Note: the PDK is modified. The flow below ran on ASAP7 with modified .lib files, in which the cells' delays, pin capacitances and power were randomly rescaled. The results are therefore not those of the original ASAP7. The other PDK files (.lef, .gds, wire RC) are unchanged.

**src/rtl/filtro_secuenciador_pkg.sv**
```systemverilog
// filtro_secuenciador_pkg
//   Shared definitions for the filter sequencer and the FiltroTop datapath:
//   FSM state codes, default timing parameters and counter widths.
package filtro_secuenciador_pkg;

  typedef enum logic [2:0] {
    IDLE  = 3'd0,
    LOAD  = 3'd1,
    MAC   = 3'd2,
    FLUSH = 3'd3,
    WRITE = 3'd4
  } state_t;

  localparam int DIV_DEF  = 17;
  localparam int TAPS_DEF = 5;
  localparam int PIPE_DEF = 2;

  localparam int TAP_W   = 4;
  localparam int FLUSH_W = 8;

  // Shortest sample period that fits LOAD + MAC + FLUSH + WRITE + one IDLE cycle.
  function automatic int min_div(input int taps, input int pipe);
    return taps + pipe + 3;
  endfunction

endpackage

```
**src/rtl/filtro_secuenciador_if.sv**
```systemverilog
// filtro_secuenciador_if
//   Control bundle between the sequencer (master) and the MAC datapath (slave).
//   en, sample_stb_i           : run enable and external sample strobe into the sequencer
//   clk_r                      : sample-rate clock
//   sample_ld, acc_clr, acc_en : delay-line load, accumulator clear / enable
//   tap_addr                   : coefficient ROM and delay-line tap index
//   out_ld                     : output register load
//   busy, overrun              : status
interface filtro_secuenciador_if;
  import filtro_secuenciador_pkg::*;

  logic             en;
  logic             sample_stb_i;
  logic             clk_r;
  logic             sample_ld;
  logic             acc_clr;
  logic             acc_en;
  logic [TAP_W-1:0] tap_addr;
  logic             out_ld;
  logic             busy;
  logic             overrun;

  modport master (
    input  en, sample_stb_i,
    output clk_r, sample_ld, acc_clr, acc_en, tap_addr, out_ld, busy, overrun
  );

  modport slave (
    output en, sample_stb_i,
    input  clk_r, sample_ld, acc_clr, acc_en, tap_addr, out_ld, busy, overrun
  );

endinterface

```
**src/rtl/filtro_secuenciador_divisor_muestreo.sv**
```systemverilog
// divisor_muestreo
//   Sample-rate divider. cnt runs 0..DIV-1 while en=1 and freezes while en=0.
//   Ports:
//     clk, rst      : system clock, synchronous active-low reset
//     en            : run enable
//     sample_stb_i  : external sample strobe (only when EXT_STB=1)
//     tick          : sample tick, combinational, one cycle wide
//     clk_r         : registered sample-rate clock
module divisor_muestreo #(
  parameter int DIV     = 17,
  parameter int EXT_STB = 0
) (
  input  logic clk,
  input  logic rst,
  input  logic en,
  input  logic sample_stb_i,
  output logic tick,
  output logic clk_r
);

  localparam int CNT_W = (DIV > 2) ? $clog2(DIV) : 1;
  localparam logic [CNT_W-1:0] CNT_LAST = CNT_W'(DIV - 1);
  localparam logic [CNT_W-1:0] HALF     = CNT_W'(DIV / 2);

  logic [CNT_W-1:0] cnt;
  logic [CNT_W-1:0] cnt_nx;

  always_comb begin
    cnt_nx = cnt;
    if (en) begin
      cnt_nx = (cnt == CNT_LAST) ? '0 : cnt + 1'b1;
    end
  end

  assign tick = (EXT_STB != 0) ? (sample_stb_i && en) : ((cnt == '0) && en);

  // clk_r is registered from the next count so it is high exactly while cnt < DIV/2
  // and never glitches on the counter decode.
  always_ff @(posedge clk) begin
    if (!rst) begin
      cnt   <= '0;
      clk_r <= 1'b0;
    end else begin
      cnt   <= cnt_nx;
      clk_r <= (EXT_STB != 0) ? tick : (cnt_nx < HALF);
    end
  end

endmodule

```
**src/rtl/filtro_secuenciador.sv**
```systemverilog
// filtro_secuenciador
//   Control sequencer for the filter MAC datapath. Per sample tick it loads the
//   delay line, runs TAPS multiply-accumulate cycles, flushes the multiplier
//   pipe and loads the output register. No data path inside.
//   Ports:
//     clk, rst : system clock, synchronous active-low reset
//     bus      : filtro_secuenciador_if.master (enable/strobe in, strobes and status out)
//
//   state | meaning
//   IDLE  | waiting for a sample tick
//   LOAD  | capture sample into delay line, clear accumulator
//   MAC   | accumulate tap 0..TAPS-1, one per cycle
//   FLUSH | PIPE cycles to drain the multiplier pipeline
//   WRITE | load saturated accumulator into the output register
module filtro_secuenciador
  import filtro_secuenciador_pkg::*;
#(
  parameter int DIV     = DIV_DEF,
  parameter int TAPS    = TAPS_DEF,
  parameter int PIPE    = PIPE_DEF,
  parameter int EXT_STB = 0
) (
  input  logic clk,
  input  logic rst,
  filtro_secuenciador_if.master bus
);

  generate
    if (EXT_STB == 0 && DIV < min_div(TAPS, PIPE)) begin : g_div_check
      $fatal(1, "filtro_secuenciador: DIV too small for TAPS+PIPE+3");
    end
    if (TAPS < 1 || TAPS > 16) begin : g_taps_check
      $fatal(1, "filtro_secuenciador: TAPS must be 1..16");
    end
  endgenerate

  localparam logic [TAP_W-1:0]   TAP_LAST   = TAP_W'(TAPS - 1);
  localparam logic [FLUSH_W-1:0] FLUSH_INIT = FLUSH_W'((PIPE > 0) ? PIPE - 1 : 0);

  logic tick;
  logic clk_r_div;

  divisor_muestreo #(
    .DIV     (DIV),
    .EXT_STB (EXT_STB)
  ) u_div (
    .clk          (clk),
    .rst          (rst),
    .en           (bus.en),
    .sample_stb_i (bus.sample_stb_i),
    .tick         (tick),
    .clk_r        (clk_r_div)
  );

  state_t             state_q, state_nx;
  logic [TAP_W-1:0]   tap_q, tap_nx;
  logic [FLUSH_W-1:0] flush_q, flush_nx;
  logic sample_ld_q, acc_clr_q, acc_en_q, out_ld_q, busy_q, overrun_q;
  logic sample_ld_nx, acc_clr_nx, acc_en_nx, out_ld_nx, busy_nx;

  always_comb begin
    state_nx = state_q;
    tap_nx   = tap_q;
    flush_nx = flush_q;
    case (state_q)
      IDLE: begin
        tap_nx = '0;
        if (tick) state_nx = LOAD;
      end
      LOAD: begin
        state_nx = MAC;
        tap_nx   = '0;
      end
      MAC: begin
        if (tap_q == TAP_LAST) begin
          // tap_addr holds the last tap through FLUSH and WRITE
          if (PIPE == 0) begin
            state_nx = WRITE;
          end else begin
            state_nx = FLUSH;
            flush_nx = FLUSH_INIT;
          end
        end else begin
          tap_nx = tap_q + 1'b1;
        end
      end
      FLUSH: begin
        if (flush_q == '0) state_nx = WRITE;
        else               flush_nx = flush_q - 1'b1;
      end
      WRITE: begin
        state_nx = IDLE;
        tap_nx   = '0;
      end
      default: begin
        state_nx = IDLE;
        tap_nx   = '0;
      end
    endcase

    // Strobes are decoded from the next state so they leave a flop in step with it.
    sample_ld_nx = (state_nx == LOAD);
    acc_clr_nx   = (state_nx == LOAD);
    acc_en_nx    = (state_nx == MAC);
    out_ld_nx    = (state_nx == WRITE);
    busy_nx      = (state_nx != IDLE);
  end

  always_ff @(posedge clk) begin
    if (!rst) begin
      state_q     <= IDLE;
      tap_q       <= '0;
      flush_q     <= '0;
      sample_ld_q <= 1'b0;
      acc_clr_q   <= 1'b0;
      acc_en_q    <= 1'b0;
      out_ld_q    <= 1'b0;
      busy_q      <= 1'b0;
      overrun_q   <= 1'b0;
    end else begin
      state_q     <= state_nx;
      tap_q       <= tap_nx;
      flush_q     <= flush_nx;
      sample_ld_q <= sample_ld_nx;
      acc_clr_q   <= acc_clr_nx;
      acc_en_q    <= acc_en_nx;
      out_ld_q    <= out_ld_nx;
      busy_q      <= busy_nx;
      // A tick during a running sequence is dropped but remembered until reset.
      overrun_q   <= overrun_q | (tick && (state_q != IDLE));
    end
  end

  assign bus.clk_r     = clk_r_div;
  assign bus.sample_ld = sample_ld_q;
  assign bus.acc_clr   = acc_clr_q;
  assign bus.acc_en    = acc_en_q;
  assign bus.tap_addr  = tap_q;
  assign bus.out_ld    = out_ld_q;
  assign bus.busy      = busy_q;
  assign bus.overrun   = overrun_q;

endmodule

```
**src/flat_wrapper.sv**
```systemverilog
// flat-port wrapper written by rule: the top's interface ports become plain ports
module filtro_secuenciador_flat import filtro_secuenciador_pkg::*;
#(
  parameter int DIV     = DIV_DEF,
  parameter int TAPS    = TAPS_DEF,
  parameter int PIPE    = PIPE_DEF,
  parameter int EXT_STB = 0
)
  (clk, rst, bus_en, bus_sample_stb_i, bus_clk_r, bus_sample_ld, bus_acc_clr, bus_acc_en, bus_tap_addr, bus_out_ld, bus_busy, bus_overrun);
  filtro_secuenciador_if bus_i ();
  input  logic clk;
  input  logic rst;
  input wire logic [$bits(bus_i.en)-1:0] bus_en;
  input wire logic [$bits(bus_i.sample_stb_i)-1:0] bus_sample_stb_i;
  output wire logic [$bits(bus_i.clk_r)-1:0] bus_clk_r;
  output wire logic [$bits(bus_i.sample_ld)-1:0] bus_sample_ld;
  output wire logic [$bits(bus_i.acc_clr)-1:0] bus_acc_clr;
  output wire logic [$bits(bus_i.acc_en)-1:0] bus_acc_en;
  output wire logic [$bits(bus_i.tap_addr)-1:0] bus_tap_addr;
  output wire logic [$bits(bus_i.out_ld)-1:0] bus_out_ld;
  output wire logic [$bits(bus_i.busy)-1:0] bus_busy;
  output wire logic [$bits(bus_i.overrun)-1:0] bus_overrun;
  assign bus_i.en = bus_en;
  assign bus_i.sample_stb_i = bus_sample_stb_i;
  assign bus_clk_r = bus_i.clk_r;
  assign bus_sample_ld = bus_i.sample_ld;
  assign bus_acc_clr = bus_i.acc_clr;
  assign bus_acc_en = bus_i.acc_en;
  assign bus_tap_addr = bus_i.tap_addr;
  assign bus_out_ld = bus_i.out_ld;
  assign bus_busy = bus_i.busy;
  assign bus_overrun = bus_i.overrun;
  filtro_secuenciador #(.DIV(DIV), .TAPS(TAPS), .PIPE(PIPE), .EXT_STB(EXT_STB)) u_core (.clk(clk), .rst(rst), .bus(bus_i));
endmodule
```
**config.mk**
```make
export PLATFORM = asap7
export DESIGN_NAME = filtro_secuenciador_flat
export DESIGN_NICKNAME = d
export VERILOG_FILES = /design/src/rtl/filtro_secuenciador_pkg.sv /design/src/rtl/filtro_secuenciador_if.sv /design/src/rtl/filtro_secuenciador_divisor_muestreo.sv /design/src/rtl/filtro_secuenciador.sv /design/src/flat_wrapper.sv
export SDC_FILE = /design/constraint.sdc
export NUM_CORES = 1
export LEC_CHECK = 0
export BC_NLDM_LIB_FILES = /design/modified/asap7sc7p5t_AO_RVT_FF_nldm_211120.lib /design/modified/asap7sc7p5t_INVBUF_RVT_FF_nldm_220122.lib /design/modified/asap7sc7p5t_OA_RVT_FF_nldm_211120.lib /design/modified/asap7sc7p5t_SIMPLE_RVT_FF_nldm_211120.lib /design/modified/asap7sc7p5t_SEQ_RVT_FF_nldm_220123.lib
export BUFFER_PORTS_ARGS = -buffer_cell BUFx4_ASAP7_75t_R
export CAP_MARGIN = 20
export CORE_ASPECT_RATIO = 0.8
export CORE_UTILIZATION = 35
export CORNER = BC
export DETAILED_ROUTE_END_ITERATION = 10
export GPL_TIMING_DRIVEN = 0
export PLACE_DENSITY = 0.59
export SETUP_SLACK_MARGIN = 10.0
export SKIP_LAST_GASP = 1
export SLEW_MARGIN = 20
export SYNTH_ARGS = -nofsm -noshare
export SYNTH_HDL_FRONTEND = slang
export SYNTH_HIERARCHICAL = 1
export SYNTH_MINIMUM_KEEP_SIZE = 0
export SYNTH_SLANG_ARGS = --single-unit
```
**constraint.sdc**
```tcl
# times in ps, capacitances in fF
create_clock -name clk -period 240 [get_ports clk]
set_input_delay 48 -clock clk [delete_from_list [all_inputs] [get_ports clk]]
set_output_delay 48 -clock clk [all_outputs]
set_load 2 [all_outputs]
```
**asap7_excerpts/config.mk**
```make
# Excerpt of asap7/config.mk
# The design's config.mk overrides what is set with ?=.
export DONT_USE_CELLS          = *x1p*_ASAP7* *xp*_ASAP7*
export DONT_USE_CELLS          += SDF* ICG*
export MIN_ROUTING_LAYER       ?= M2
export MIN_CLK_ROUTING_LAYER   ?= M4
export MAX_ROUTING_LAYER       ?= M7
```
**asap7_excerpts/tech.lef**
```lef
# Excerpt of asap7/lef/asap7_tech_1x_201209.lef
LAYER M1
  TYPE ROUTING ;
  DIRECTION VERTICAL ;
  PITCH 0.036 ;
  WIDTH 0.018 ;
END M1
LAYER M2
  TYPE ROUTING ;
  DIRECTION HORIZONTAL ;
  WIDTH 0.018 ;
  PITCH 0.045 0.036 ;
END M2
LAYER M3
  TYPE ROUTING ;
  DIRECTION VERTICAL ;
  PITCH 0.036 ;
  WIDTH 0.018 ;
END M3
LAYER M4
  TYPE ROUTING ;
  DIRECTION HORIZONTAL ;
  PITCH 0.048 ;
  WIDTH 0.024 ;
END M4
LAYER M5
  TYPE ROUTING ;
  DIRECTION VERTICAL ;
  PITCH 0.048 ;
  WIDTH 0.024 ;
END M5
LAYER M6
  TYPE ROUTING ;
  DIRECTION HORIZONTAL ;
  PITCH 0.064 ;
  WIDTH 0.032 ;
END M6
LAYER M7
  TYPE ROUTING ;
  DIRECTION VERTICAL ;
  PITCH 0.064 ;
  WIDTH 0.032 ;
  TYPE ROUTING ;
  DIRECTION VERTICAL ;
END M7
# Excerpt of asap7/lef/asap7sc7p5t_28_R_1x_220121a.lef
SITE asap7sc7p5t
  CLASS CORE ;
  SIZE 0.054 BY 0.270 ;
END asap7sc7p5t
```
**asap7_excerpts/setRC.tcl**
```tcl
# Excerpt of asap7/setRC.tcl
# kohm/um and fF/um, for estimates until the routed wires are extracted.
set_layer_rc -layer M2 -resistance 4.62311E-02 -capacitance 1.84542E-01
set_layer_rc -layer M3 -resistance 3.63251E-02 -capacitance 1.53955E-01
set_layer_rc -layer M4 -resistance 2.03083E-02 -capacitance 1.89434E-01
set_layer_rc -layer M5 -resistance 1.93005E-02 -capacitance 1.71593E-01
set_layer_rc -layer M6 -resistance 1.18619E-02 -capacitance 1.76146E-01
set_layer_rc -layer M7 -resistance 1.25311E-02 -capacitance 1.47030E-01
set_wire_rc -signal -resistance 3.23151E-02 -capacitance 1.73323E-01
set_wire_rc -clock -resistance 5.13971E-02 -capacitance 1.44549E-01
```
**asap7_excerpts/modified/cells.lib**
```liberty
/* modified .lib (not the original values) */
/* Excerpt of the modified library that the flow read. Cells: for some kinds of gate, the type with
   the most total area after synthesis (run 1). It also covers part of the worst setup path after
   layout (run 1). Delay tables are given for some arcs of that path, cut to the rows and columns
   near its slews and loads. Further tables are examples, with their first few index points only.
   Units and nominal conditions, the same in each file, are given once. Other cells, attributes and
   tables are omitted. */
/* /design/modified/asap7sc7p5t_AO_RVT_FF_nldm_211120.lib (modified) */
library (asap7sc7p5t_AO_RVT_FF_nldm_211120) {
  delay_model : table_lookup;
  capacitive_load_unit (1,ff);
  leakage_power_unit : "1pW";
  time_unit : "1ps";
  voltage_unit : "1V";
  input_threshold_pct_fall : 50;
  input_threshold_pct_rise : 50;
  nom_voltage : 0.77;
  output_threshold_pct_fall : 50;
  output_threshold_pct_rise : 50;
  slew_lower_threshold_pct_fall : 10;
  slew_lower_threshold_pct_rise : 10;
  slew_upper_threshold_pct_fall : 90;
  slew_upper_threshold_pct_rise : 90;
  lu_table_template (delay_template_7x7_x1) {
    variable_1 : input_net_transition;
    variable_2 : total_output_net_capacitance;
  }
  cell (AOI21x1_ASAP7_75t_R) {
    area : 0.11664;
    leakage_power () {
      value : 36.3567;
    }
    pin (Y) {
      direction : output;
      function : "(!A1 * !B) + (!A2 * !B)";
      timing () {
        related_pin : "A1";
        timing_sense : negative_unate;
        timing_type : combinational;
        cell_rise (delay_template_7x7_x1) {
          index_1 ("5, 10");
          index_2 ("0.36, 0.72");
          values ( \
            "4.41642, 5.18323", \
            "5.11218, 5.96464" \
          );
        }
      }
    }
    pin (A1) {
      direction : input;
      capacitance : 1.43816;
      rise_capacitance : 1.419;
      fall_capacitance : 1.43816;
    }
    pin (A2) {
      direction : input;
      capacitance : 1.26413;
      rise_capacitance : 1.26305;
      fall_capacitance : 1.26413;
    }
    pin (B) {
      direction : input;
      capacitance : 1.44028;
      rise_capacitance : 1.44028;
      fall_capacitance : 1.43739;
    }
  }
}
/* /design/modified/asap7sc7p5t_INVBUF_RVT_FF_nldm_220122.lib (modified) */
library (asap7sc7p5t_INVBUF_RVT_FF_nldm_211120) {
  lu_table_template (delay_template_7x7_x1) {
    variable_1 : input_net_transition;
    variable_2 : total_output_net_capacitance;
  }
  cell (BUFx4_ASAP7_75t_R) {
    area : 0.10206;
    pin (Y) {
      direction : output;
      function : "A";
      timing () {
        related_pin : "A";
        timing_sense : positive_unate;
        timing_type : combinational;
        cell_rise (delay_template_7x7_x1) {
          index_1 ("20, 40, 80");
          index_2 ("2.88, 5.76");
          values ( \
            "18.5397, 20.7087", \
            "22.7864, 24.9903", \
            "28.5157, 30.8427" \
          );
        }
      }
    }
    pin (A) {
      direction : input;
      capacitance : 0.547048;
      rise_capacitance : 0.547048;
      fall_capacitance : 0.5466;
    }
  }
  cell (BUFx6f_ASAP7_75t_R) {
    area : 0.1458;
    leakage_power () {
      value : 122.637;
    }
    pin (Y) {
      direction : output;
      function : "A";
    }
    pin (A) {
      direction : input;
      capacitance : 1.25317;
      rise_capacitance : 1.25317;
      fall_capacitance : 1.24984;
    }
  }
  cell (INVx1_ASAP7_75t_R) {
    area : 0.04374;
    leakage_power () {
      value : 14.6773;
    }
    pin (Y) {
      direction : output;
      function : "!A";
      timing () {
        related_pin : "A";
        timing_sense : negative_unate;
        timing_type : combinational;
        cell_rise (delay_template_7x7_x1) {
          index_1 ("10, 20, 40, 80");
          index_2 ("1.44, 2.88, 5.76");
          values ( \
            "9.12331, 13.0917, 20.9953", \
            "12.0168, 16.7173, 24.625", \
            "16.0016, 22.2983, 31.8329", \
            "21.6218, 30.0154, 42.8514" \
          );
        }
      }
    }
    pin (A) {
      direction : input;
      capacitance : 0.793111;
      rise_capacitance : 0.793066;
      fall_capacitance : 0.793111;
    }
  }
}
/* /design/modified/asap7sc7p5t_OA_RVT_FF_nldm_211120.lib (modified) */
library (asap7sc7p5t_OA_RVT_FF_nldm_211120) {
  lu_table_template (delay_template_7x7_x1) {
    variable_1 : input_net_transition;
    variable_2 : total_output_net_capacitance;
  }
  power_lut_template (power_template_7x7_x1) {
    variable_1 : input_transition_time;
    variable_2 : total_output_net_capacitance;
  }
  cell (OA21x2_ASAP7_75t_R) {
    area : 0.10206;
    leakage_power () {
      value : 44.9893;
    }
    pin (Y) {
      direction : output;
      function : "(A1 * B) + (A2 * B)";
      timing () {
        related_pin : "A1";
        timing_sense : positive_unate;
        timing_type : combinational;
        cell_rise (delay_template_7x7_x1) {
          index_1 ("5, 10, 20");
          index_2 ("1.44, 2.88, 5.76");
          values ( \
            "10.5727, 12.2833, 15.2135", \
            "11.5606, 13.2716, 16.1995", \
            "13.4547, 15.1481, 18.07" \
          );
        }
      }
      internal_power () {
        related_pin : "B";
        when : "(!A1 * A2)";
        rise_power (power_template_7x7_x1) {
          index_1 ("5, 10, 20");
          index_2 ("1.44, 2.88");
          values ( \
            "0.232155, 0.242899", \
            "0.225847, 0.235877", \
            "0.220761, 0.227939" \
          );
        }
      }
    }
    pin (A1) {
      direction : input;
      capacitance : 0.575072;
      rise_capacitance : 0.567412;
      fall_capacitance : 0.575072;
    }
    pin (A2) {
      direction : input;
      capacitance : 0.603096;
      rise_capacitance : 0.603096;
      fall_capacitance : 0.603032;
    }
    pin (B) {
      direction : input;
      capacitance : 0.591779;
      rise_capacitance : 0.591779;
      fall_capacitance : 0.585204;
    }
  }
}
/* /design/modified/asap7sc7p5t_SIMPLE_RVT_FF_nldm_211120.lib (modified) */
library (asap7sc7p5t_SIMPLE_RVT_FF_nldm_250407) {
  lu_table_template (delay_template_7x7) {
    variable_1 : input_net_transition;
    variable_2 : total_output_net_capacitance;
  }
  power_lut_template (power_template_7x7) {
    variable_1 : input_transition_time;
    variable_2 : total_output_net_capacitance;
  }
  cell (AND3x1_ASAP7_75t_R) {
    area : 0.08748;
    cell_leakage_power : 38.6894;
    leakage_power () {
      value : 38.6894;
    }
    pin (Y) {
      direction : output;
      function : "(A * B * C)";
      timing () {
        related_pin : "A";
        timing_sense : positive_unate;
        timing_type : combinational;
        cell_rise (delay_template_7x7) {
          index_1 ("5, 10");
          index_2 ("0.72, 1.44");
          values ( \
            "11.7051, 13.6075", \
            "12.6383, 14.5301" \
          );
        }
      }
      internal_power () {
        related_pin : "C";
        rise_power (power_template_7x7) {
          index_1 ("5, 10");
          index_2 ("0.72, 1.44, 2.88");
          values ( \
            "0.452656, 0.464949, 0.479783", \
            "0.439309, 0.451469, 0.466349" \
          );
        }
      }
    }
    pin (A) {
      direction : input;
      capacitance : 0.77092;
      rise_capacitance : 0.769858;
      fall_capacitance : 0.77092;
    }
    pin (B) {
      direction : input;
      capacitance : 0.722687;
      rise_capacitance : 0.722687;
      fall_capacitance : 0.709506;
    }
    pin (C) {
      direction : input;
      capacitance : 0.761592;
      rise_capacitance : 0.761592;
      fall_capacitance : 0.747504;
    }
  }
  cell (NAND2x1_ASAP7_75t_R) {
    area : 0.08748;
    cell_leakage_power : 40.8928;
    leakage_power () {
      value : 40.8928;
    }
    pin (Y) {
      direction : output;
      function : "(!A) + (!B)";
      timing () {
        related_pin : "A";
        timing_sense : negative_unate;
        timing_type : combinational;
        cell_rise (delay_template_7x7) {
          index_1 ("5, 10, 20");
          index_2 ("0.72, 1.44, 2.88");
          values ( \
            "5.27336, 6.6349, 9.28152", \
            "6.38791, 7.75758, 10.4222", \
            "8.36012, 9.98981, 12.7595" \
          );
        }
      }
    }
    pin (A) {
      direction : input;
      capacitance : 1.18688;
      rise_capacitance : 1.18688;
      fall_capacitance : 1.14984;
    }
    pin (B) {
      direction : input;
      capacitance : 1.1886;
      rise_capacitance : 1.18683;
      fall_capacitance : 1.1886;
    }
  }
  cell (NOR3x1_ASAP7_75t_R) {
    area : 0.16038;
    cell_leakage_power : 37.8196;
    leakage_power () {
      value : 37.8196;
    }
    pin (Y) {
      direction : output;
      function : "(!A * !B * !C)";
      timing () {
        related_pin : "A";
        timing_sense : negative_unate;
        timing_type : combinational;
        cell_rise (delay_template_7x7) {
          index_1 ("5, 10");
          index_2 ("0.72, 1.44");
          values ( \
            "5.17379, 6.76562", \
            "6.22458, 7.83774" \
          );
        }
      }
    }
    pin (A) {
      direction : input;
      capacitance : 1.16254;
      rise_capacitance : 1.16254;
      fall_capacitance : 1.15872;
    }
    pin (B) {
      direction : input;
      capacitance : 1.13116;
      rise_capacitance : 1.09125;
      fall_capacitance : 1.13116;
    }
    pin (C) {
      direction : input;
      capacitance : 1.09933;
      rise_capacitance : 1.05508;
      fall_capacitance : 1.09933;
    }
  }
  cell (OR4x1_ASAP7_75t_R) {
    area : 0.10206;
    cell_leakage_power : 30.7305;
    leakage_power () {
      value : 30.7305;
    }
    pin (Y) {
      direction : output;
      function : "(A) + (B) + (C) + (D)";
      timing () {
        related_pin : "A";
        timing_sense : positive_unate;
        timing_type : combinational;
        cell_rise (delay_template_7x7) {
          index_1 ("5, 10, 20");
          index_2 ("0.72, 1.44");
          values ( \
            "8.86081, 10.6903", \
            "10.1269, 11.9586", \
            "11.8721, 13.7403" \
          );
        }
      }
    }
    pin (A) {
      direction : input;
      capacitance : 0.591237;
      rise_capacitance : 0.591237;
      fall_capacitance : 0.589842;
    }
    pin (B) {
      direction : input;
      capacitance : 0.552281;
      rise_capacitance : 0.54193;
      fall_capacitance : 0.552281;
    }
    pin (C) {
      direction : input;
      capacitance : 0.551101;
      rise_capacitance : 0.539699;
      fall_capacitance : 0.551101;
    }
    pin (D) {
      direction : input;
      capacitance : 0.567399;
      rise_capacitance : 0.555003;
      fall_capacitance : 0.567399;
    }
  }
  cell (XNOR2x2_ASAP7_75t_R) {
    area : 0.16038;
    cell_leakage_power : 81.8135;
    leakage_power () {
      value : 81.8135;
    }
    pin (Y) {
      direction : output;
      function : "(A * B) + (!A * !B)";
      timing () {
        related_pin : "A";
        timing_sense : non_unate;
        timing_type : combinational;
        cell_rise (delay_template_7x7) {
          index_1 ("5, 10");
          index_2 ("1.44, 2.88");
          values ( \
            "11.8191, 13.1115", \
            "12.4777, 13.7732" \
          );
        }
      }
    }
    pin (A) {
      direction : input;
      capacitance : 0.865792;
      rise_capacitance : 0.860664;
      fall_capacitance : 0.865792;
    }
    pin (B) {
      direction : input;
      capacitance : 0.811472;
      rise_capacitance : 0.811472;
      fall_capacitance : 0.734574;
    }
  }
}
/* /design/modified/asap7sc7p5t_SEQ_RVT_FF_nldm_220123.lib (modified) */
library (asap7sc7p5t_SEQ_RVT_FF_nldm_220123) {
  lu_table_template (delay_template_7x7) {
    variable_1 : input_net_transition;
    variable_2 : total_output_net_capacitance;
  }
  power_lut_template (passive_power_template_7x1) {
    variable_1 : input_transition_time;
  }
  cell (DFFHQNx1_ASAP7_75t_R) {
    area : 0.2916;
    leakage_power () {
      value : 94.9397;
    }
    pin (QN) {
      direction : output;
      function : "IQN";
      timing () {
        related_pin : "CLK";
        timing_sense : non_unate;
        timing_type : rising_edge;
        cell_fall (delay_template_7x7) {
          index_1 ("10, 20, 40");
          index_2 ("2.88, 5.76");
          values ( \
            "41.8021, 50.3954", \
            "44.4308, 53.0268", \
            "48.2331, 56.8289" \
          );
        }
      }
    }
    pin (CLK) {
      direction : input;
      capacitance : 0.50113;
      rise_capacitance : 0.496751;
      fall_capacitance : 0.50113;
      internal_power () {
        when : "(!D * !QN)";
        fall_power (passive_power_template_7x1) {
          index_1 ("5, 10");
          values ( \
            "0.992716, 0.984703" \
          );
        }
      }
    }
    pin (D) {
      direction : input;
      capacitance : 0.596496;
      rise_capacitance : 0.596496;
      fall_capacitance : 0.594486;
    }
    ff (IQN,IQNN) {
      clocked_on : "CLK";
      next_state : "!D";
    }
  }
}
```
(results with the modified .lib)
* Word level (Yosys, flattened, before mapping) *
Cells that the tools add are included.
Widths: inputs -> output; s select.

cells by class
  add/subtract/negate cells = 3
  multiply operators = 0
  divide/modulo/power cells = 0
  order comparisons = 1
  equality and inequality tests = 11
  shift-type cells = 0
  multiplexer cells = 11
  bitwise gates (word level) = 2
  reductions and logical operators = 10

operators with widths
  cell                 number
  $mux 8               2
  $pmux 8 s2           1
  $pmux 3 s4           1
  $mux 5               2
  $eq 3x2->1 const B   3
  $mux 3               3
  $logic_not 8->1      1
  $pmux 4 s2           1
  $sub 8x1->8 const B  1
  $eq 3x1->1 const B   2
  $reduce_bool 3->1    2
  $add 5x1->5 const B  1
  $eq 5x5->1 const B   1
  $logic_not 5->1      1
  $lt 5x4->1 const B   1
  $add 4x1->4 const B  1
  $eq 4x3->1 const B   1
  $mux 4               1
  $ne 2x2->1 const B   2
  $eq 3x3->1 const B   1
  $logic_not 3->1      1
  $reduce_and 3->1     1
  $logic_and 1x1->1    2
  $ne 2x1->1 const B   1
  other kinds (4)      4

storage, ports and cells
  flip-flop bits (word level) = 26
  latch bits = 0
  bits in writable memories = 0
  ROM bits = 0
  bits of input ports = 4
  output and inout port bits = 11
  memories kept = 0

* Longest topological paths before layout *
Gate-level depths: netlist (run 1).

  word-level depth = 5
  mapped depth = 7
  gate-level depth less buffers = 5

* Hierarchy *
The synthesis (run 1) kept the hierarchy.

modules (own cells, without submodules)
  module               instances  cells an instance  area each (sq um)  seq. area each (sq um)
  filtro_secuenciador  1          108                14.041             5.540
  divisor_muestreo     1          29                 4.184              1.750

* Least setup slack after synthesis (run 1) *
OpenSTA, ideal clock, no wires.

  kind = register to register
  start point = register u_core.state_q[1]
  end point = register u_core.flush_q[7]
  setup time = 14.5 ps
  arrival = 122.0 ps
  slack = 103.6 ps
  stages on the path, launching flop included = 7
  path buffers = 1
  clock period less this slack = 136.4 ps
  cells stage by stage = DFFHQNx1 -> INVx2 -> AND3x4 -> AO21x1 -> BUFx6f -> OAI21x1 -> OA211x2

on the way
  longest elaborated chain between the ends = 3

RTL lines
  what                                          RTL line                    RTL
  from (decl)                                   filtro_secuenciador.sv:55   state_t state_q, state_nx;
  from (signal assigned)                        filtro_secuenciador.sv:121  state_q <= state_nx;
  $eq 3x2->1                                    filtro_secuenciador.sv:65   case (state_q)
  $ne 2x2->1 (no line) (tied with other cells)  -
  $reduce_and 3->1 (no line)                    -
  to (signal assigned)                          filtro_secuenciador.sv:123  flush_q <= flush_nx;
  to (decl)                                     filtro_secuenciador.sv:57   logic [FLUSH_W-1:0] flush_q, flush_nx;

Several ways; a longest one is shown, not always the timed one.
A chain may end at the register's enable or synchronous reset.

* Worst setup path after layout (run 1) *
  start point = register u_core.tap_q[0] (netlist: u_core/bus.tap_addr[0])
  end point = output bus_tap_addr[0]

RTL lines
  what                    RTL line                    RTL
  from (decl)             filtro_secuenciador.sv:56   logic [TAP_W-1:0] tap_q, tap_nx;
  from (signal assigned)  filtro_secuenciador.sv:122  tap_q <= tap_nx;
  to (decl)               flat_wrapper.sv:19          output wire logic [$bits(bus_i.tap_addr)-1:0] bus_tap_addr;

No word-level cell between the ends.

* Cells and area after synthesis (run 1), for the excerpt's cell types *
cells by type
  cell              number  area of all instances (sq um)
  DFFHQNx1          25      7.290
  OA21x2            13      1.327
  AND3x1            13      1.137
  AOI21x1           8       0.933
  XNOR2x2           5       0.802
  INVx1             17      0.744
  NAND2x1           4       0.350
  NOR3x1            2       0.321
  BUFx6f            2       0.292
  OR4x1             2       0.204
  other types (23)  46      4.826
  all cells         137     18.225

* Slew, load and delay along the final worst setup path (run 1) *
Extracted parasitics: loads include the wires, and delays are computed at the effective capacitance, not at the whole load.

start of the path
  kind = register to output
  launch clock arrival = 29.8 ps

arc by arc
  cell      arc        edge in and out  input wire delay (ps)  input transition (ps)  fanout  load capacitance (fF)  cell delay (ps)
  DFFHQNx1  CLK -> QN  rise -> fall     0.0                    27.4                   5       4.15                   49.4
  INVx1     A -> Y     fall -> rise     0.4                    31.3                   4       3.20                   20.8
  BUFx4     A -> Y     rise -> rise     0.2                    27.4                   1       2.15                   19.5

end of the path
  arrival = 120.3 ps
  data required time = 192.0 ps
  slack = 71.7 ps

(results with the modified .lib)
==> results.txt, run 1 <==
For this run, the number of Yosys warnings is 34. After synthesis the cells add up to 18.23 um^2. The logs give 0 for the cts-stage hold buffer count and 31 ps for the clock latency of the later-clocked register in the worst-skew pair. The logs give 86.91% for the normalized max-slew margin and 1218 for the via count of the first global-routing pass. The final critical path time including I/O delays and setup was 168.3 ps. The launch instance of the worst register-to-register path was u_core/state_q[1]. The logs give 23 for the number of placement rows and 0 for the post-route antenna net violation count. The count of maximum capacitance violations was 0; the number of design-rule violations left by the first detailed-router iteration was 38. The final setup violation count was 0; the setup TNS was 0 ps. The aggregate global routing overflow was 0; the layout overhead on the synthesized area was 18.24%. For the number of failing hold endpoints at the final stage, the log shows 0.

DFFHQNx1_ASAP7_75t_R takes more of the synthesized area than any other cell. The tools report the static leakage as 0.007671 uW. The first global-routing pass estimated 505 um of wire. The tightest hold margin is 26.56 ps, and the count of unique library cells instantiated by Yosys is 33. The run gives 122 um as the sum of routed wire segments on M2. STA puts the critical path data required time at 192 ps.

When the netlist entered floorplanning its net count stood at 141. For flop-to-flop paths, the worst setup slack is 96 ps. The via count was 1192; the cell depth of the worst min-delay path was 2.

Once detailed placement completed, the half-perimeter wirelength came to 225.5 um. Clock tree root buffer cell: BUFx2_ASAP7_75t_R. The die covers 85.11 um^2.

Total M3 wirelength after detailed routing: 140 um. Setup repair after global routing left no endpoint under its margin. The synthesized design devotes to its leading area cell type 40.00% of total area. At the end of the flow, the number of nets in the layout was 159. The run gives 5.942 GHz as the upper clock frequency limit. In the final layout, the share of cells above drive strength 1 is 41.56%.

In this run the mean area of a mapped cell was 0.1330 um^2. Gates resized during post-CTS repair numbered 0. The summed area of non-filler cells in the final layout was 21.55 um^2; the clock-pin slew reported for the worst setup and hold paths after clock tree synthesis was 28 ps.

The clock net in this run drives a total of 25 sinks. For the number of buffers created by CTS, the log shows 3. The level count of the clock H-tree is 1. At the worst endpoint, the arrival time is 120 ps. The worst setup path is captured at an output port.

The proportion of synthesized chip area in sequential cells came out at 40.00%. Across the VDD grid, the largest voltage drop is 6.279 mV. The initial utilization of the core area, before any placement, comes to 36.72%.

Global routing used 4.588% of the available tracks across all layers. Start-to-end type of the worst setup path: reg2out. The count of cells along the worst register-to-register path was 6; the power density over the cells was 19890 nW/um^2. The run gives 0 as the final-report max-slew violation count.

After detailed routing, the number of vias per cell comes to 5.960. STA classifies the critical path startpoint as a register. The startpoint identified for the worst hold timing path is rst. The count of mapped cells out of synthesis is 137, and the detail-routed net length per standard cell is 1.440 um. After detailed routing, the total wire length is 288 um. The completed layout was analyzed and its total power is 428.7 uW. TritonCTS built the clock tree.

The end point of the worst hold path was u_core/u_div/clk_r. The die boundary width is 10.07 um, and the I/O pin total is 15. Entering global routing, the biggest net connects 16 pins. The run finished with clean final reports. The placed instances occupy a cell area of 20.89 um^2. The highest fanout seen on the critical path is 5, and the pin slew with the least headroom to its limit is 41.89 ps. For the final weighted congestion of routability-driven global placement, the log shows 0.4947.

The vertical die dimension is 8.454 um. The register bit total from synthesis came out at 25. Worst hold-check path type: in2reg.

The number of antenna diodes in the final layout is 0. The region available for standard cell placement spans 49.63 um^2. Endpoint of the worst register-to-register path: u_core/flush_q[5].

The period utilization is 70.13%, and the worst slack at placement is 96.65 ps. In this run the tool buffered the top-level ports with 13 buffer cells. The logs give 3.657 ps for the post-route clock skew and 4 for the first-pass iteration count of the detailed router. By area the synthesized netlist is led by DFFHQNx1_ASAP7_75t_R (40%), OA21x2_ASAP7_75t_R (7.3%), AND3x1_ASAP7_75t_R (6.2%). The tools report the wire length on M4 as 20 um. The count of unresolved DRC violations after routing was 0; the worst path setup slack after routing was 71.69 ps. The clock passes through at most 2 buffers. After clock tree synthesis, the setup repair step added 0 buffers.
-- report_power, final --
group	internal [uW]	leakage [uW]	switching, uW
Sequential	224	0.00258	5.78
Combinational	31.4	0.00482	23.4
Clock	94.2	0.000276	50.0
-- cell type report --
class / instances / area (um^2)
buffer: 7 / 0.6853
timing repair buffer: 13 / 1.327
tap: 46 / 1.341
clock buffer: 4 / 0.6561
sequential: 25 / 7.290
multi-input combinational: 85 / 9.302
fill: 241 / 28.08
inverter: 20 / 0.9477
-- synthesized netlist by cell type (all sizes together) --
cell / count
OR2: 1
AO21: 6
XNOR2: 5
OA211: 4
AND5: 2
DFFHQN: 25
OAI21: 1
OR3: 1
AND4: 6
AO31: 1
INV: 20
AO32: 1
OR4: 3
AOI21: 8
AND3: 16
NOR3: 2
OA21: 13
NOR2: 4
AND2: 5
NAND2: 5
BUF: 7
AO221: 1
-- routing by layer --
layer | GRT usage, % | share of wire, % | vias up
M1 | - | - | 504
M2 | 9.974 | 42 | 632
M3 | 9.496 | 49 | 49
M4 | 1.894 | 6.9 | 7
M5 | 0.8312 | 1.7 | 0
M6 | 0 | 0 | 0
M7 | 0 | 0 | -
-- cells by family (layout without fill, tap and decap cells) --
family,after synthesis,count (layout),synth area share [%]
flops,25,25,40.00
simple gates,45,45,25.36
buf+inv,27,44,8.960
compound gates,35,35,21.28
xor+xnor,5,5,4.400
-- worst max-delay path, cell delays in order (launching register included) --
cell,delay [ps]
DFFHQNx1_ASAP7_75t_R,49
INVx1_ASAP7_75t_R,21
BUFx4_ASAP7_75t_R,20
-- through the flow --
step	instances	utilization (%)
4_1_cts	200	43.42
3_5_place_dp	196	42.10
3_3_place_gp	196	42.10
5_1_grt	200	43.42
6_report	200	43.42
2_1_floorplan	137	-
-- sequential cells by signal, summed over array words and instances, names as in the netlist --
signal / cells
u_core/flush_q: 8
u_core/u_div/cnt: 5
u_core/bus.overrun: 1
u_core/u_div/clk_r: 1
u_core/bus.busy: 1
u_core/bus.acc_en: 1
u_core/bus.acc_clr: 1
u_core/state_q: 3
u_core/bus.tap_addr: 4
-- cell usage in the layout, fill, tap and decap left out, drive strengths merged, types with 2 or more instances in the layout --
cell,Yosys,layout
AND3,16,16
OA211,4,4
AND5,2,2
BUF,7,24
NAND2,5,5
OA21,13,13
NOR2,4,4
XNOR2,5,5
DFFHQN,25,25
AND2,5,5
AO21,6,6
OR4,3,3
NOR3,2,2
AND4,6,6
AOI21,8,8
INV,20,20
-- worst max path at each step --
stage,startpoint,end,slack (ps)
2_1_floorplan,u_core/state_q[1],u_core/flush_q[7],104
3_3_place_gp,u_core/state_q[1],u_core/flush_q[7],98
3_5_place_dp,u_core/state_q[1],u_core/flush_q[5],97
4_1_cts,u_core/bus.tap_addr[0],bus_tap_addr[0],72
5_1_grt,u_core/bus.tap_addr[0],bus_tap_addr[0],67
6_report,u_core/bus.tap_addr[0],bus_tap_addr[0],72
(Power assumes the default switching activity.)
==> run 2: changes to the inputs <==
--- a/config.mk
+++ b/config.mk
@@ -5,6 +5,7 @@
 export SDC_FILE = /design/constraint.sdc
 export NUM_CORES = 1
 export LEC_CHECK = 0
+export ABC_AREA = 1
 export BC_NLDM_LIB_FILES = /design/modified/asap7sc7p5t_AO_RVT_FF_nldm_211120.lib /design/modified/asap7sc7p5t_INVBUF_RVT_FF_nldm_220122.lib /design/modified/asap7sc7p5t_OA_RVT_FF_nldm_211120.lib /design/modified/asap7sc7p5t_SIMPLE_RVT_FF_nldm_211120.lib /design/modified/asap7sc7p5t_SEQ_RVT_FF_nldm_220123.lib
 export BUFFER_PORTS_ARGS = -buffer_cell BUFx4_ASAP7_75t_R
 export CAP_MARGIN = 20
==> constraint.sdc (replaced) <==
# times in ps, capacitances in fF
create_clock -name clk -period 165 [get_ports clk]
set_input_delay 33 -clock clk [delete_from_list [all_inputs] [get_ports clk]]
set_output_delay 33 -clock clk [all_outputs]
set_load 2 [all_outputs]
(results with the modified .lib)
==> run 2 against run 1 <==
Against the previous run:
- die area is 19% higher
- via count is 14% higher
- critical endpoint is now u_core/bus.busy
- sequential power is 43% higher
- utilization is 2.3 points lower
- critical path depth is 5 higher
==> results.txt, run 2 <==
The flow ran to the end, and the final reports show no timing, DRC or antenna violations. The I/O pin total is 15 (unchanged), and the count of maximum capacitance violations is 0 (unchanged). Area share of fa/ha/maj cells after synthesis: 0% (unchanged). In this design, the critical path's most frequently occurring cell is NOR2x2_ASAP7_75t_R. The worst hold-check path type was in2reg.

The level count of the clock H-tree was 1 (unchanged). The via count of the first global-routing pass was 1243 (+2.1%); the proportion of synthesized chip area in sequential cells was 32.24% (-7.8 points). The setup slack on the worst flop-to-flop path is 17 ps (-79 ps), and the maximum resistive drop on vdd is 4.949 mV (-21%). The critical path is of the reg2reg type. The detail-routed net length per standard cell was 1.324 um (-8.1%); the vertical die dimension was 9.189 um (+8.7%). Setup repair after global routing left no endpoint under its margin. The final setup violation count was 0 (unchanged); the number of flip-flops under the largest register name was 8 (unchanged). The tools report the capture point of the critical path as u_core/bus.busy.

For the buffers inserted during post-CTS setup optimization, the log shows 0 (unchanged). The tightest hold margin is 15.21 ps (-11.35 ps), and the setup TNS is 0 ps (unchanged). The synthesized-area fraction occupied by ao, oa, aoi and oai cells was 20.95% (-0.33 points). The worst path setup slack after routing is 16.91 ps (-54.78 ps), and the count of yosys warnings during synthesis is 34 (unchanged).

The net count of the finished layout was 203 (+28%); the final critical path time including I/O delays and setup was 148.1 ps. The critical path starts at u_core/flush_q[4]. The number of failing hold endpoints at the final stage was 0 (unchanged).

By count the netlist is led by NAND2x1_ASAP7_75t_R (26), DFFHQNx1_ASAP7_75t_R (25), INVx1_ASAP7_75t_R (25). Clock-pin slew reported for the worst setup and hold paths after clock tree synthesis: 24 ps (-3 ps). The logs give 258.4 um (+15%) for the half-perimeter wire length after placement and 22.61 um^2 (+24%) for the total standard cell area after synthesis.

STA classifies the critical path startpoint as a register. The die boundary width is 10.99 um (+9.1%). The fraction of final layout cells with drive strength greater than 1 is 30.30% (-11 points), and the cts-stage hold buffer count is 0 (unchanged).

The logs give 14 (-2) for the maximum number of pins on one net before global-route repair and 524.8 uW (+22%) for the total power of the final layout. The number of placed instances with taps included came out at 246 (+26%). By area, the combinational part of the netlist is dominated by simple AND/OR/NAND/NOR gates.

The pin slew with the least headroom to its limit is 59.33 ps (+17.44 ps). The run gives 554 um (+9.7%) as the first-pass GRT wire length. The run gives 36.15% (-0.57 points) as the initial core utilization. The first-pass iteration count of the detailed router is 2 (-2). The layout overhead on the synthesized area is 13.86%. The clock latency of the later-clocked register in the worst-skew pair was 29 ps (about the same); the post-route clock skew was 2.344 ps (-1.313 ps). The register bit total from synthesis is 25 (unchanged), and the number of design-rule violations left by the first detailed-router iteration is 9 (-76%). Top flip-flop cell by instance count after synthesis: DFFHQNx1_ASAP7_75t_R.

The library cells used most frequently in the layout, excluding fill and tap cells, are NAND2x1_ASAP7_75t_R (26), INVx1_ASAP7_75t_R (25), DFFHQNx1_ASAP7_75t_R (25). The endpoint of the worst register-to-register path is u_core/bus.busy. The aggregate global routing overflow is 0 (unchanged), and the number of clock sinks seen by CTS is 25 (unchanged). Data arrival time at the worst-slack endpoint: 170 ps (+50 ps). For the total of cells resized after clock tree synthesis, the log shows 0 (unchanged).

The highest fanout seen on the critical path is 9 (+4). Most common cell in the synthesized netlist: NAND2x1_ASAP7_75t_R. Total routed wirelength: 331 um (+15%). The portion of synthesized cell area occupied by the leading cell type is 32.24% (-7.8 points). Sorting the synthesized cells by area gives the leading types as DFFHQNx1_ASAP7_75t_R (32%), NAND2x1_ASAP7_75t_R (10%), AOI21x1_ASAP7_75t_R (8.3%). For the post-synthesis net count, the log shows 185 (+31%). Leaving out fill and tap cells, the most frequent cell in the layout is NAND2x1_ASAP7_75t_R.

The count of unique library cells instantiated by Yosys is 26 (-21%), and the count of unresolved DRC violations after routing is 0 (unchanged). The final weighted congestion of routability-driven global placement is 0.5452 (+10%), and the final cell count without fillers is 250 (+25%). The register with the highest flop count was u_core/flush_q. The root buffer cell chosen for the clock tree is BUFx2_ASAP7_75t_R.

The run gives 1361 (+14%) as the via count. The normalized max-slew margin came out at 81.46% (-5.4 points). The highest cell delay on the worst timing path is 49 ps (about the same), and the number of buffers on the longest clock path is 2 (unchanged). The tools report the required time of the worst setup path as 187 ps (-5 ps). The power density over the cells is 20380 nW/um^2 (+2.5%), and the number of placement rows is 26 (+13%). TritonCTS built the clock tree. The area of the die was 101.0 um^2 (+19%); the static leakage was 0.009062 uW (+18%).

For the diode insertion count for antenna repair, the log shows 0 (unchanged). The synthesized area per cell was 0.1249 um^2 (-6.1%). The critical path endpoint category was a register. The count of cells along the worst register-to-register path is 7 (+1), and the core area is 62.55 um^2 (+26%).

For the final-report max-slew violation count, the log shows 0 (unchanged). Walking the worst path, the cells encountered are NAND2x1 > NOR2x2 > NAND2x2 > NOR2x2 > NOR2x2 > NOR2x2 > OAI21x1. The upper clock frequency limit was 6.753 GHz; the XOR/XNOR share of the synthesized area was 2.837% (-1.6 points). The number of buffers added on ports came out at 13 (unchanged). For the worst slack at placement, the log shows 15.39 ps (-81.27 ps). The async set or reset register ratio after synthesis works out to 0% (unchanged).

The simple-gate share of the synthesized area was 34.30% (+8.9 points). In the finished design, the share of the clock period the worst path needs comes to 89.75%. Via density per instance: 5.444 (-8.7%). The run gives 0 (unchanged) as the post-route antenna net violation count. In this run the critical register-to-register path is launched from u_core/flush_q[4]. The run gives 4.221% (-0.37 points) as the overall global routing resource usage.

The biggest area contributor in the post-synthesis netlist is DFFHQNx1_ASAP7_75t_R. Highest-delay cell along the critical path: DFFHQNx1_ASAP7_75t_R. The number of buffers created by CTS was 3 (unchanged). For the count of mapped cells out of synthesis, the log shows 181 (+32%).
## run 2: changes by cell type after synthesis, sizes merged, moves of 5 or more
cell and change:
AND3 -12, AND4 -6, AOI21 +8, INV +11
NAND2 +25, NOR2 +18, OA21 -6, OAI21 +13
XNOR2 -5
## run 2: layout make-up
class / instances / area [um^2]
Inverter: 31 / 1.604
Timing Repair Buffer: 13 / 1.327
Sequential cell: 25 / 7.290
Tap cell: 52 / 1.516
Buffer: 5 / 0.5832
Clock buffer: 4 / 0.2916
Multi-Input combinational cell: 120 / 13.14
Fill cell: 323 / 36.80
## run 2: cell families (layout without fill, tap and decap cells)
kind of cell | Yosys count | in the layout
flops | 25 | 25
simple gates | 74 | 74
xor+xnor | 4 | 4
compound gates | 42 | 42
buf+inv | 36 | 53
## run 2: metal layers
layer | global-route usage [%] | up-vias | routed length (um)
M7 | 0 | - | 0
M6 | 0 | 0 | 0
M5 | 0.7809 | 0 | 4
M4 | 1.870 | 4 | 23
M3 | 7.086 | 43 | 132
M2 | 10.91 | 717 | 170
M1 | - | 597 | -
## run 2: where the power goes
group,total [uW],internal (uW),switching (uW)
Clock,109,42.5,66.5
Sequential,330,324,6.14
Combinational,85.5,42.1,43.4
## run 2: worst min path at each step
stage / from / endpoint / slack [ps] / depth (start not counted)
after floorplan: rst / u_core/bus.tap_addr[1] / 30 / 1
after global routing: rst / u_core/bus.tap_addr[1] / 15 / 2
final: rst / u_core/bus.tap_addr[1] / 15 / 2
after global placement: u_core/bus.overrun / u_core/bus.overrun / 34 / 1
after CTS: rst / u_core/bus.tap_addr[1] / 14 / 2
after detailed placement: u_core/bus.overrun / u_core/bus.overrun / 34 / 1
## run 2: critical path, delay by kind of cell, from the launching register on
| kind | cells | cell delay (ps) |
|---|---|---|
| AOI/OAI and AO/OA | 1 | 6 |
| DFF | 1 | 49 |
| and+or+nand+nor | 6 | 82 |
## run 2: stage by stage
step | area, um^2 | util, %
6_report | 25.75 | 41.17
5_1_grt | 25.75 | 41.17
4_1_cts | 25.75 | 41.17
3_5_place_dp | 25.46 | 40.70
3_3_place_gp | 25.46 | 40.70
2_1_floorplan | 22.61 | -
==> run 3: changes to the inputs <==
--- a/config.mk
+++ b/config.mk
@@ -10,11 +10,11 @@
 export BUFFER_PORTS_ARGS = -buffer_cell BUFx4_ASAP7_75t_R
 export CAP_MARGIN = 20
 export CORE_ASPECT_RATIO = 0.8
-export CORE_UTILIZATION = 35
+export CORE_UTILIZATION = 30
 export CORNER = BC
 export DETAILED_ROUTE_END_ITERATION = 10
 export GPL_TIMING_DRIVEN = 0
-export PLACE_DENSITY = 0.59
+export PLACE_DENSITY = 0.53
 export SETUP_SLACK_MARGIN = 10.0
 export SKIP_LAST_GASP = 1
 export SLEW_MARGIN = 20
(results with the modified .lib)
==> run 3 against run 2 <==
Against the previous run:
- clock skew is 0.29 ps higher
- sequential share of layout area is 0.17 points lower
- cell count is 2.0% higher
- die area is 13% higher
- via count is 1.5% higher
- non-clock buffer count is 1 higher
==> results.txt, run 3 (synthesis gave the netlist of run 2 again) <==
The highest cell delay on the worst timing path works out to 46 ps (-3 ps). The number of buffers created by CTS came out at 3 (unchanged). Setup repair after global routing left no endpoint under its margin. The run gives 204 (+0.49%) as the net count of the finished layout.

The min-delay analysis places its worst path in the category in2reg. For the data arrival time at the worst-slack endpoint, the log shows 171 ps (about the same). More flip-flops sit in one register than any other, and that register is u_core/flush_q. TritonCTS built the clock tree. The run gives 5.197 mV (+5.0%) as the maximum resistive drop on vdd. The number of design-rule violations left by the first detailed-router iteration came out at 22 (+13).

The layout overhead on the synthesized area was 14.76%; the upper clock frequency limit was 6.727 GHz (-0.38%). The final weighted congestion of routability-driven global placement came out at 0.5455 (about the same). The final critical path time including I/O delays and setup came out at 148.6 ps (+0.5584 ps).

The pin slew with the least headroom to its limit is 60.31 ps (+0.9748 ps), and the area of the die is 114.3 um^2 (+13%). The tools report the core area as 73.08 um^2 (+17%). The post-route clock skew was 2.633 ps (+0.2895 ps). The run gives 365 (+13%) as the total of fill cells in the finished design. For the first-pass iteration count of the detailed router, the log shows 2 (unchanged). The I/O pin total was 15 (unchanged). The via density per instance came out at 5.416 (-0.52%). Cell depth of the worst min-delay path: 2 (unchanged). Aggregate global routing overflow: 0 (unchanged).

The overall global routing resource usage is 4.029% (-0.19 points), and the via count is 1381 (+1.5%). The level count of the clock H-tree was 1 (unchanged); the number of buffers on the longest clock path was 2 (unchanged). The initial core utilization is 30.95% (-5.2 points). In this run the clock root is driven by a BUFx2_ASAP7_75t_R. The normalized max-slew margin is 81.15% (-0.30 points).

Library cell appearing most often on the critical path: NOR2x2_ASAP7_75t_R. The maximum number of pins on one net before global-route repair was 15 (+1). The flow ran to the end, and the final reports show no timing, DRC or antenna violations. The library cell used most frequently in the layout, excluding fill and tap cells, is NAND2x1_ASAP7_75t_R. The highest fanout seen on the critical path is 9 (unchanged), and the number of failing hold endpoints at the final stage is 0 (unchanged). Via count of the first global-routing pass: 1298 (+4.4%). The run gives 0 (unchanged) as the post-route antenna net violation count. The total power of the final layout came out at 523.2 uW (-0.31%). The vertical die dimension is 9.765 um (+6.3%), and the first-pass GRT wire length is 587 um (+6.0%). The count of unresolved DRC violations after routing is 0 (unchanged).

The number of placement rows was 28 (+7.7%). Among all stages on the critical path, the largest delay is contributed by DFFHQNx1_ASAP7_75t_R. The clock latency of the later-clocked register in the worst-skew pair is 30 ps (about the same), and the diode insertion count for antenna repair is 0 (unchanged). The number of flip-flops under the largest register name was 8 (unchanged). Power density over the cells: 20160 nW/um^2 (-1.1%). The detail-routed net length per standard cell was 1.376 um (+4.0%); the static leakage was 0.009159 uW (+1.1%). The fraction of final layout cells with drive strength greater than 1 is 31.16% (+0.85 points), and the half-perimeter wire length after placement is 269.7 um (+4.4%). The sort of element at the start of the critical path was a register.

Number of buffers added on ports: 13 (unchanged). The tools report the final-report max-slew violation count as 0 (unchanged). Start-to-end type of the worst setup path: reg2reg.

Walking the worst path, the cells encountered are NAND2x2 > NOR2x2 > NAND2x2 > NOR2x2 > NOR2x2 > NOR2x2 > OAI21x1. The required time of the worst setup path was 188 ps (about the same); the cts-stage hold buffer count was 0 (unchanged). The setup TNS is 0 ps (unchanged). The count of cells along the worst register-to-register path was 7 (unchanged); the final setup violation count was 0 (unchanged). Period utilization: 90.09% (+0.34 points).

The die boundary width is 11.71 um (+6.6%), and the number of clock sinks seen by CTS is 25 (unchanged). The tools report the critical path endpoint category as a register. The tools report the count of maximum capacitance violations as 0 (unchanged). Total routed wirelength: 351 um (+6.0%). The library cells used most frequently in the layout, excluding fill and tap cells, are NAND2x1_ASAP7_75t_R (26), INVx1_ASAP7_75t_R (25), DFFHQNx1_ASAP7_75t_R (24). Clock-pin slew reported for the worst setup and hold paths after clock tree synthesis: 26 ps (+2 ps).
[run 3: cell count changes in the layout (fill, tap and decap cells not counted)]
cell,before,now
BUFx2_ASAP7_75t_R,6,5
BUFx3_ASAP7_75t_R,0,1
DFFHQNx1_ASAP7_75t_R,25,24
DFFHQNx2_ASAP7_75t_R,0,1
INVx2_ASAP7_75t_R,2,3
[run 3: path summary, 6_finish.rpt]
path,start,to,slack [ps]
max,u_core/flush_q[0],u_core/bus.busy,16
min,rst,u_core/u_div/cnt[2],14
max reg2reg,u_core/flush_q[0],u_core/bus.busy,16
min reg2reg,u_core/bus.overrun,u_core/bus.overrun,35
[run 3: per-stage QoR]
step                      instances  cell area (um^2)  hold WS [ps]  setup WS (ps)  utilization [%]
after CTS                       254             25.85         13.23          15.54            35.38
after floorplan                 181             22.61         30.36          24.34                -
final                           255             25.95         14.35          16.35            35.51
after global placement          250             25.57         34.00          14.50            35.00
after detailed placement        250             25.57         34.77          14.36            35.00
after global routing            255             25.95         13.39          10.63            35.51
[run 3: final cells by class]
type	count	area [um^2]	area share [%]
Multi-Input combinational cell	120	13.14	50.62
Timing Repair Buffer	14	1.414	5.449
Clock buffer	3	0.2187	0.8427
Clock inverter	1	0.05832	0.2247
Inverter	31	1.604	6.180
Sequential cell	25	7.305	28.15
Buffer	5	0.5832	2.247
Tap cell	56	1.633	6.292
[run 3: layer usage]
layer,up-vias,wire length (um),global-route usage [%]
M6,0,0,0
M3,43,140,6.327
M2,732,182,10.80
M5,0,8,1.372
M4,7,20,1.416
M1,599,-,-
M7,-,0,0
[run 3: report_power, final]
group / switching [uW] / total [uW] / internal (uW)
Combinational: 44.0 / 86.1 / 42.1
Clock: 72.0 / 107 / 34.7
Sequential: 6.10 / 330 / 324
Total: 122 / 523 / 401
[run 3: worst max-delay path: cells and delay by family (launching register included)]
family / cells / cell delay (ps)
and+or+nand+nor: 6 / 83
AOI/OAI and AO/OA: 1 / 6
DFF: 1 / 46
[run 3: repair_timing]
item / 4_1_cts / 5_1_grt
gates resized for setup: 0 / 1
setup buffers: 0 / 1
setup endpoints to repair: 0 / 2
